**config.mk**
```make
export PLATFORM = asap7
export DESIGN_NAME = pca_reg_arbiter
export DESIGN_NICKNAME = d
export VERILOG_FILES = /design/src/rtl/pca_reg_arbiter_pkg.sv /design/src/rtl/pca_reg_arbiter_fifo.sv /design/src/rtl/pca_reg_arbiter.sv
export SDC_FILE = /design/constraint.sdc
export NUM_CORES = 1
export LEC_CHECK = 0
export ABC_AREA = 1
export BUFFER_PORTS_ARGS = -buffer_cell BUFx2_ASAP7_75t_R
export CAP_MARGIN = 0
export CORE_MARGIN = 2.5
export CORE_UTILIZATION = 32
export CORNER = WC
export CTS_CLUSTER_SIZE = 20
export DETAILED_ROUTE_END_ITERATION = 12
export MAX_ROUTING_LAYER = M5
export SYNTH_ARGS = -nofsm -noshare
export SYNTH_HDL_FRONTEND = slang
export SYNTH_SLANG_ARGS = --single-unit
```
**constraint.sdc**
```tcl
# times in ps, capacitances in fF
create_clock -name clk_i -period 765 [get_ports clk_i]
set_clock_uncertainty 10 [all_clocks]
set_input_delay 38.25 -clock clk_i [delete_from_list [all_inputs] [get_ports clk_i]]
set_output_delay 38.25 -clock clk_i [all_outputs]
set_load 0.5 [all_outputs]
```
**src/rtl/pca_reg_arbiter_pkg.sv**
```systemverilog
`default_nettype none
// +------------------------------------------------------------------------+
// | Module : pca_reg_arbiter_pkg                                           |
// | Brief  : Compact PCA9685 register map, register count and power-on     |
// |          default table shared by the register-write arbiter.           |
// | Rev    : 1.0  initial release                                          |
// +------------------------------------------------------------------------+
package pca_reg_arbiter_pkg;

    // Compact index space: 0..5 control, 6..69 LED0..LED15 (ON_L, ON_H,
    // OFF_L, OFF_H), 70..73 ALL_LED, 74 PRE_SCALE, 75 TESTMODE.
    localparam int PCA_TOTAL_REGISTERS = 76;
    localparam int PCA_IDX_W           = $clog2(PCA_TOTAL_REGISTERS);

    localparam logic [PCA_IDX_W-1:0] PCA_LAST_IDX = PCA_IDX_W'(PCA_TOTAL_REGISTERS - 1);

    localparam logic [7:0] PCA_MODE1         = 8'd0;
    localparam logic [7:0] PCA_MODE2         = 8'd1;
    localparam logic [7:0] PCA_SUBADR1       = 8'd2;
    localparam logic [7:0] PCA_SUBADR2       = 8'd3;
    localparam logic [7:0] PCA_SUBADR3       = 8'd4;
    localparam logic [7:0] PCA_ALLCALLADR    = 8'd5;
    localparam logic [7:0] PCA_LED0_ON_L     = 8'd6;
    localparam logic [7:0] PCA_LED15_OFF_H   = 8'd69;
    localparam logic [7:0] PCA_ALL_LED_ON_L  = 8'd70;
    localparam logic [7:0] PCA_ALL_LED_OFF_H = 8'd73;
    localparam logic [7:0] PCA_PRE_SCALE     = 8'd74;
    localparam logic [7:0] PCA_TESTMODE      = 8'd75;

    // Power-on value of a compact register index.
    function automatic logic [7:0] pca_default(input logic [7:0] idx);
        logic [7:0] v;
        v = 8'h00;
        if      (idx == PCA_MODE1)      v = 8'h11;
        else if (idx == PCA_MODE2)      v = 8'h04;
        else if (idx == PCA_SUBADR1)    v = 8'hE2;
        else if (idx == PCA_SUBADR2)    v = 8'hE4;
        else if (idx == PCA_SUBADR3)    v = 8'hE8;
        else if (idx == PCA_ALLCALLADR) v = 8'hE0;
        else if (idx == PCA_PRE_SCALE)  v = 8'h1E;
        // LEDn_OFF_H sits at 6 + 4n + 3, i.e. index mod 4 == 1 inside the LED block.
        else if ((idx >= PCA_LED0_ON_L) && (idx <= PCA_LED15_OFF_H) && (idx[1:0] == 2'b01))
            v = 8'h10;
        return v;
    endfunction

endpackage
`default_nettype wire

```
**src/rtl/pca_reg_arbiter_fifo.sv**
```systemverilog
`default_nettype none
// +------------------------------------------------------------------------+
// | Module : pca_wr_fifo                                                   |
// | Brief  : Two-entry, 16-bit write FIFO ({id, val}) that parks I2C        |
// |          writes arriving during a default sweep. Push and pop may       |
// |          occur in the same cycle; the parent never pushes when full     |
// |          nor pops when empty.                                          |
// | Rev    : 1.0  initial release                                          |
// +------------------------------------------------------------------------+
module pca_wr_fifo (
    input  logic        clk_i,
    input  logic        rst_i,
    input  logic        i_push,
    input  logic        i_pop,
    input  logic [15:0] i_data,
    output logic [15:0] o_head,
    output logic        o_full,
    output logic        o_empty,
    output logic [1:0]  o_count
);

    logic [15:0] r_mem0;
    logic [15:0] r_mem1;
    logic [1:0]  r_count;

    // Shift-register storage: entry 0 is always the head.
    always_ff @(posedge clk_i or posedge rst_i) begin
        if (rst_i) begin
            r_mem0  <= '0;
            r_mem1  <= '0;
            r_count <= 2'd0;
        end else begin
            case ({i_push, i_pop})
                2'b10: begin
                    if (r_count == 2'd0) r_mem0 <= i_data;
                    else                 r_mem1 <= i_data;
                    r_count <= r_count + 2'd1;
                end
                2'b01: begin
                    r_mem0  <= r_mem1;
                    r_count <= r_count - 2'd1;
                end
                2'b11: begin
                    if (r_count == 2'd1) begin
                        r_mem0 <= i_data;
                    end else begin
                        r_mem0 <= r_mem1;
                        r_mem1 <= i_data;
                    end
                end
                default: ;
            endcase
        end
    end

    assign o_head  = r_mem0;
    assign o_full  = (r_count == 2'd2);
    assign o_empty = (r_count == 2'd0);
    assign o_count = r_count;

endmodule
`default_nettype wire

```
**src/rtl/pca_reg_arbiter.sv**
```systemverilog
`default_nettype none
// +------------------------------------------------------------------------+
// | Module : pca_reg_arbiter                                               |
// | Brief  : Single write port arbiter for PCA register storage. Merges    |
// |          I2C strobes (priority) and held internal requests, and runs a  |
// |          default-value sweep on soft reset. Optional macro              |
// |          PCA_ARB_FIFO_EN parks I2C writes seen during a sweep in a      |
// |          2-entry FIFO and replays them afterwards (DRAIN state).        |
// | Rev    : 1.0  initial release                                          |
// +------------------------------------------------------------------------+
module pca_reg_arbiter
    import pca_reg_arbiter_pkg::*;
(
    input  logic       clk_i,
    input  logic       rst_i,
    input  logic       i2c_wr_en_i,
    input  logic [7:0] i2c_wr_id_i,
    input  logic [7:0] i2c_wr_val_i,
    input  logic       int_req_i,
    input  logic [7:0] int_wr_id_i,
    input  logic [7:0] int_wr_val_i,
    output logic       int_gnt_o,
    input  logic       soft_rst_ni,
    output logic       reg_wr_en_o,
    output logic [7:0] reg_wr_id_o,
    output logic [7:0] reg_wr_val_o,
    output logic       busy_o,
    output logic       sweep_done_o,
    output logic       drop_o
);

    localparam logic [1:0] S_IDLE  = 2'd0;
    localparam logic [1:0] S_SWEEP = 2'd1;
`ifdef PCA_ARB_FIFO_EN
    localparam logic [1:0] S_DRAIN = 2'd2;
`endif

    logic [1:0]           r_state;
    logic [PCA_IDX_W-1:0] r_idx;
    logic                 r_wr_en;
    logic [7:0]           r_wr_id;
    logic [7:0]           r_wr_val;
    logic                 r_gnt;
    logic                 r_busy;
    logic                 r_done;
    logic                 r_drop;

    // A sampled soft reset issues the index-0 write on the same edge, so the
    // sweep has no dead cycle and a mid-sweep restart goes straight to 0.
    logic                 w_sweep_act;
    logic [PCA_IDX_W-1:0] w_sweep_idx;
    logic                 w_sweep_last;

    assign w_sweep_act  = !soft_rst_ni || (r_state == S_SWEEP);
    assign w_sweep_idx  = soft_rst_ni ? r_idx : '0;
    assign w_sweep_last = (w_sweep_idx == PCA_LAST_IDX);

`ifdef PCA_ARB_FIFO_EN
    logic        w_push;
    logic        w_pop;
    logic        w_full;
    logic        w_empty;
    logic [15:0] w_head;
    logic [1:0]  w_count;

    // Park strobes during SWEEP/DRAIN; pop one entry per DRAIN cycle unless a
    // soft reset pre-empts the replay.
    always_comb begin
        w_push = i2c_wr_en_i && !w_full && (w_sweep_act || (r_state == S_DRAIN));
        w_pop  = soft_rst_ni && (r_state == S_DRAIN);
    end

    pca_wr_fifo u_fifo (
        .clk_i   (clk_i),
        .rst_i   (rst_i),
        .i_push  (w_push),
        .i_pop   (w_pop),
        .i_data  ({i2c_wr_id_i, i2c_wr_val_i}),
        .o_head  (w_head),
        .o_full  (w_full),
        .o_empty (w_empty),
        .o_count (w_count)
    );
`endif

    // Arbitration FSM with registered write port and status pulses.
    always_ff @(posedge clk_i or posedge rst_i) begin
        if (rst_i) begin
            r_state  <= S_IDLE;
            r_idx    <= '0;
            r_wr_en  <= 1'b0;
            r_wr_id  <= 8'h00;
            r_wr_val <= 8'h00;
            r_gnt    <= 1'b0;
            r_busy   <= 1'b0;
            r_done   <= 1'b0;
            r_drop   <= 1'b0;
        end else begin
            r_wr_en <= 1'b0;
            r_gnt   <= 1'b0;
            r_busy  <= 1'b0;
            r_done  <= 1'b0;
            r_drop  <= 1'b0;
            if (w_sweep_act) begin
                r_wr_en  <= 1'b1;
                r_wr_id  <= 8'(w_sweep_idx);
                r_wr_val <= pca_default(8'(w_sweep_idx));
                r_busy   <= 1'b1;
                if (w_sweep_last) begin
                    r_done <= 1'b1;
                    r_idx  <= '0;
`ifdef PCA_ARB_FIFO_EN
                    r_state <= (!w_empty || w_push) ? S_DRAIN : S_IDLE;
`else
                    r_state <= S_IDLE;
`endif
                end else begin
                    r_idx   <= w_sweep_idx + PCA_IDX_W'(1);
                    r_state <= S_SWEEP;
                end
`ifdef PCA_ARB_FIFO_EN
                if (i2c_wr_en_i && w_full) r_drop <= 1'b1;
`else
                if (i2c_wr_en_i) r_drop <= 1'b1;
`endif
            end
`ifdef PCA_ARB_FIFO_EN
            else if (r_state == S_DRAIN) begin
                r_wr_en  <= 1'b1;
                r_wr_id  <= w_head[15:8];
                r_wr_val <= w_head[7:0];
                r_busy   <= 1'b1;
                if (i2c_wr_en_i && w_full) r_drop <= 1'b1;
                if ((w_count == 2'd1) && !w_push) r_state <= S_IDLE;
            end
`endif
            else if (i2c_wr_en_i) begin
                r_wr_en  <= 1'b1;
                r_wr_id  <= i2c_wr_id_i;
                r_wr_val <= i2c_wr_val_i;
            end else if (int_req_i) begin
                r_wr_en  <= 1'b1;
                r_wr_id  <= int_wr_id_i;
                r_wr_val <= int_wr_val_i;
                r_gnt    <= 1'b1;
            end
        end
    end

    assign reg_wr_en_o  = r_wr_en;
    assign reg_wr_id_o  = r_wr_id;
    assign reg_wr_val_o = r_wr_val;
    assign int_gnt_o    = r_gnt;
    assign busy_o       = r_busy;
    assign sweep_done_o = r_done;
    assign drop_o       = r_drop;

endmodule
`default_nettype wire

```
==> metrics.txt, run 1 <==
result of the run=completed; average wire length per cell after detail routing=1.82 um; number of buffers created by CTS=5; ports placed on the boundary=58; crit path time final=527 ps; deepest clock path buffer count=2; unrepaired setup endpoints after global routing=no; reg-to-reg critical path endpoint=reg_wr_val_o[1]; combined area of the multi-input logic cells=14.5 um2; Buffers & Inverters on Critical Path=2; power per unit of standard cell area=1780 mW/mm2; Area Overhead vs Synth=26.4%; Post-synth top flop=DFFASRHQNx1_ASAP7_75t_R; stages on the worst setup path=7; total grt overflow=0; worst hold path depth=4; drt total wl=687 um; share of final-layout standard cells stronger than drive strength 1=0.387; worst-skew pair later-pin latency=74 ps; max-slew violation count=0; endpoint required time on the critical path=800 ps; count of endpoints failing hold in the final timing report=0; Final Setup Violations=0; critical path cell sequence=AND2x4, INVx2, OR3x1, BUFx2, OA21x2, OAI21x1, OAI21x1; starting density of the core=0.332; violation count after the first detailed-route iteration=54; number of warning messages in the yosys log=1; root buffer cell=BUFx2_ASAP7_75t_R; kind of start point of the critical path=register; footprint of the flip-flops and latches=11.0 um2; master of the slowest instance on the critical path=DFFASRHQNx1_ASAP7_75t_R; Max stage delay on crit path=132 ps; fill cell instance count of the final layout=475; CP Data Arrival Time=561 ps; Relative slew margins=0.370; end of the worst hold path=reg_wr_id_o[1]; synthesized area=28.6 um2; vias in the first global route=2,040; GRT Overall Usage=0.0515; number of distinct standard cells referenced by the synthesized netlist=28; register area share after synthesis=0.384; number of sinks driven by the clock tree=29; leak pwr=417 nW; worst slew pin tran=201 ps; Hold WC Path Type=in2reg; final antenna-violating net count=0; die boundary width=14.5 um; largest net degree at the start of global routing=30; count of nets after finishing=346; DR vias/cell=5.69; r2r worst-path depth=7; top library cells by usage in the layout, fill and taps aside=BUFx2_ASAP7_75t_R (72), INVx1_ASAP7_75t_R (37), DFFASRHQNx1_ASAP7_75t_R (29), TIEHIx1_ASAP7_75t_R (29), OA21x2_ASAP7_75t_R (27); IO buf count=57; wire length of the first global-routing pass=1060 um; CTS tree=done; endpoint kind of the worst setup timing path=register; post-CTS setup repair buffer count=0; peak supply drop=0.542 mV; DP HPWL=566 um; max-cap viol count=0; overall die area=209 um2; minimum setup slack among reg-to-reg paths=238 ps; final worst path period share=0.688; critical path's top delay family=buffers and inverters; Setup TNS Final=0 ps; leading cell type in the layout, fill and taps excluded=BUFx2_ASAP7_75t_R; final design utilization=0.420; type of the setup path with the least slack=reg2reg; die height=14.5 um; instance count of the mapped netlist=219; worst reg2reg path startpoint=r_state[0]; number of remaining DRC errors=0; number of standard-cell rows in the floorplan=34; via count=2,151; Min-Delay Startpoint=int_wr_id_i[1]; number of levels the H-tree was split into=2; count of antenna diodes in the layout=0; maximum operating frequency=1900 MHz; cell repeated most along the worst path=OAI21x1_ASAP7_75t_R; largest fanout on the critical path=22; gp weighted congestion=0.574; async set-reset flop share out of synthesis=1.00; clock-pin slew reported for the worst setup and hold paths after clock tree synthesis=45 ps; Core Area=86.3 um2; Avg Inst Size Synth=0.131 um2; TritonRoute pass-1 iters=3; synthesis-stage register bit count=29
## final cells by class
cell class,instances,area share
clock buffers,7,0.0169
clock inverters,1,0.00201
inverters,42,0.0536
multi-input cells,136,0.401
flip-flops and latches,29,0.304
well taps,68,0.0548
tie cells,29,0.0350
repair buffers,66,0.133
## power breakdown
part	switching (mW)	internal, mW	total (mW)
Clock	0.0122	0.0100	0.0223
Sequential	0.00135	0.0255	0.0269
Combinational	0.00785	0.00714	0.0153
## synthesized netlist by cell type (5+ instances only)
master,count,area [um2]
AND2x2_ASAP7_75t_R,5,0.437
AND3x1_ASAP7_75t_R,7,0.612
AO21x1_ASAP7_75t_R,12,1.05
AOI21x1_ASAP7_75t_R,8,0.933
AOI22x1_ASAP7_75t_R,8,1.17
BUFx2_ASAP7_75t_R,7,0.510
DFFASRHQNx1_ASAP7_75t_R,29,11.0
INVx1_ASAP7_75t_R,38,1.66
NAND2x1_ASAP7_75t_R,11,0.962
NOR2x1_ASAP7_75t_R,22,1.92
OA21x2_ASAP7_75t_R,27,2.76
OAI21x1_ASAP7_75t_R,19,2.22
## metal layers
layer  part of all wire  wire length (um)  vias up  track usage
M5                0.076                52        0       0.0200
M7                    0                 0        -            -
M4                0.079                54       42       0.0166
M3                 0.46               318      105       0.0752
M1                    -                 -      856            -
M2                 0.38               260     1148       0.0818
M6                    0                 0        0            -
## what timing repair did
item	4_1_cts	5_1_grt
endpoints found under the hold margin	35	0
resized for setup	0	0
hold buffers	8	0
## worst reg2reg max path, delay by kind of cell, from the launching register on
family	cells	stage delay [ps]
DFF	1	132
AOI/OAI and AO/OA	3	89
buffers and inverters	2	145
and+or+nand+nor	2	122
## state kept, by name, indices dropped and copies added (netlist names)
signal / count
drop_o: 1
int_gnt_o: 1
sweep_done_o: 1
reg_wr_en_o: 1
r_idx: 7
r_state: 1
reg_wr_val_o: 8
reg_wr_id_o: 8
busy_o: 1
## how the worst max path moves through the flow
stage | endpoint | slack, ps | start
CTS | reg_wr_val_o[1] | 238 | r_state[0]
global route | reg_wr_val_o[1] | 214 | r_state[0]
detailed placement | reg_wr_val_o[1] | 242 | r_state[0]
finish | reg_wr_val_o[1] | 238 | r_state[0]
global placement | reg_wr_val_o[1] | 246 | r_state[0]
floorplan | reg_wr_val_o[3] | 383 | r_state[0]
## cell families after synthesis
group | Yosys count | share of synthesized area
buffers and inverters | 53 | 0.107
xor gates and xnor gates | 3 | 0.0168
DFF | 29 | 0.384
other | 1 | 0.00153
and+or+nand+nor | 55 | 0.189
AOI/OAI and AO/OA | 78 | 0.301
## per-stage QoR
stage	setup WS, ps	cells	total power, mW	area (um2)	hold slack (ps)
after floorplan	383	247	0.0376	29.9	31.0
after global placement	246	362	0.0425	34.9	61.5
after detailed placement	242	362	0.0427	34.9	62.8
after CTS	238	378	0.0652	36.2	5.47
after global routing	214	378	0.0674	36.2	0.0552
final	238	378	0.0645	36.2	7.61
Power figures use the tool's default switching activity.
==> inputs of run 2 (changes only) <==
- clock period: 765 -> 440 ps (I/O delays scaled with it)
==> run 2 against run 1 <==
Compared with the run above:
- wire length rose by 3.3%
- sequential cell count unchanged
- combinational power increased by 88%
- sequential power rose by 72%
- fmax is 33% higher
- largest cell class unchanged
- critical path depth fell by 1
- hold slack worse by 3.5 ps
- setup slack worse by 190 ps
==> metrics.txt, run 2 (synthesis results as in run 1) <==
wire length of the first global-routing pass=1140 um; number of sinks driven by the clock tree=29; number of remaining DRC errors=0; switching component of the power=0.0372 mW; top library cells by usage in the layout, fill and taps aside=BUFx2_ASAP7_75t_R (94), INVx1_ASAP7_75t_R (37), DFFASRHQNx1_ASAP7_75t_R (29), TIEHIx1_ASAP7_75t_R (29), OA21x2_ASAP7_75t_R (27); drt total wl=710 um; wire length on M2=267 um; root buffer cell=BUFx2_ASAP7_75t_R; Comb power frac=0.231; DP HPWL=587 um; part of the power in the clock network=0.396; clock-pin slew reported for the worst setup and hold paths after clock tree synthesis=44 ps; max-slew violation count=0; gp weighted congestion=0.575; endpoint required time on the critical path=475 ps; die height=14.5 um; unrepaired setup endpoints after global routing=no; CTS hold repair buffers=25; IO buf count=57; maximum operating frequency=2530 MHz; count of endpoints failing hold in the final timing report=0; Hold WC Path Type=in2async; setup slack after placement=49.9 ps; count of antenna diodes in the layout=0; crit path time final=395 ps; Relative slew margins=0.392; Worst Setup SP=r_idx[1]; result of the run=completed; number of buffers created by CTS=5; Core Area=86.3 um2; leading cell type in the layout, fill and taps excluded=BUFx2_ASAP7_75t_R; violation count after the first detailed-route iteration=53; GRT Overall Usage=0.0545; r2r worst-path depth=6; Setup TNS Final=0 ps; final antenna-violating net count=0; worst slew pin tran=194 ps; critical path cell sequence=INVx1, AND3x1, NAND3x1, NOR2x1, NAND2x1, XOR2x2; CP Data Arrival Time=431 ps; post-CTS sizing=0; wire length on M3=331 um; overall die area=209 um2; count of nets after finishing=371; worst reg2reg path startpoint=r_idx[1]; minimum setup slack among reg-to-reg paths=45 ps; type of the setup path with the least slack=reg2reg; share of final-layout standard cells stronger than drive strength 1=0.433; fill cell instance count of the final layout=485; Flop pwr share=0.373; master of the slowest instance on the critical path=DFFASRHQNx1_ASAP7_75t_R; largest fanout on the critical path=5; Final Setup Violations=0; switching fraction of total power=0.299; TritonRoute pass-1 iters=2; worst hold slack=4.15 ps; largest net degree at the start of global routing=30; reg-to-reg critical path endpoint=r_idx[5]; leak pwr=459 nW; peak supply drop=1.01 mV; average wire length per cell after detail routing=1.76 um; starting density of the core=0.332; via count=2,219; finished layout cell area=38.3 um2; final worst path period share=0.899; Max stage delay on crit path=125 ps; CTS tree=done; endpoint kind of the worst setup timing path=register; total grt overflow=0; kind of start point of the critical path=register; post-CTS setup repair buffer count=0; die boundary width=14.5 um; power per unit of standard cell area=3240 mW/mm2; Area Overhead vs Synth=33.9%; Internal Pwr Total=0.0867 mW; number of standard-cell rows in the floorplan=34; number of levels the H-tree was split into=2; vias in the first global route=2,225; critical path's top delay family=simple AND/OR/NAND/NOR gates; DR vias/cell=5.51; cell area reported after detailed placement=35.6 um2; stages on the worst setup path=6; critical path capture point=r_idx[5]; Buffers & Inverters on Critical Path=1; max-cap viol count=0; worst-skew pair later-pin latency=75 ps; deepest clock path buffer count=2; ports placed on the boundary=58; Final Worst Setup Slack=44.6 ps; total M4 wirelength after detailed routing=57 um
==> run 2: cell count changes in the layout (fill, tap and decap cells not counted) <==
cell                previous run  this run
BUFx3_ASAP7_75t_R              0         1
BUFx6f_ASAP7_75t_R             0         1
BUFx2_ASAP7_75t_R             72        94
INVx3_ASAP7_75t_R              1         0
BUFx8_ASAP7_75t_R              1         2
BUFx10_ASAP7_75t_R             0         1
==> run 2: power by group through the flow <==
stage	combinational (mW)	clock, mW	sequential, mW
2_1_floorplan	0.0174	0	0.0478
3_3_place_gp	0.0266	0	0.0476
3_5_place_dp	0.0267	0	0.0477
4_1_cts	0.0291	0.0506	0.0464
5_1_grt	0.0308	0.0524	0.0465
6_report	0.0287	0.0493	0.0463
==> run 2: final cells by class <==
class | count | area (um2) | area share
flip-flops and latches | 29 | 11.0 | 0.287
well taps | 68 | 1.98 | 0.0517
clock buffers | 8 | 0.919 | 0.0240
multi-input cells | 136 | 14.5 | 0.379
inverters | 42 | 1.94 | 0.0506
repair buffers | 91 | 6.72 | 0.175
tie cells | 29 | 1.27 | 0.0331
==> run 2: per-layer routing <==
layer | vias to the layer above | track usage | share of wire
M7 | - | - | 0
M6 | 0 | - | 0
M5 | 0 | 0.0208 | 0.076
M4 | 41 | 0.0168 | 0.080
M3 | 111 | 0.0818 | 0.47
M2 | 1161 | 0.0851 | 0.38
M1 | 906 | - | -
==> run 2: worst min-delay path, stage by stage <==
cell               delay, ps
BUFx2_ASAP7_75t_R         23
BUFx2_ASAP7_75t_R         28
INVx2_ASAP7_75t_R         76
==> run 2: how the worst min path moves through the flow <==
stage | cells past startpoint | to
2_1_floorplan | 1 | int_gnt_o
3_3_place_gp | 2 | int_gnt_o
3_5_place_dp | 2 | int_gnt_o
4_1_cts | 3 | reg_wr_val_o[4]
5_1_grt | 3 | reg_wr_id_o[0]
6_report | 3 | reg_wr_en_o
==> run 2: through the flow <==
stage               utilization  cells  total power [mW]
detailed placement        0.413    370            0.0744
global route              0.445    403             0.130
finish                    0.445    403             0.124
floorplan                     -    247            0.0651
global placement          0.413    370            0.0742
CTS                       0.445    403             0.126
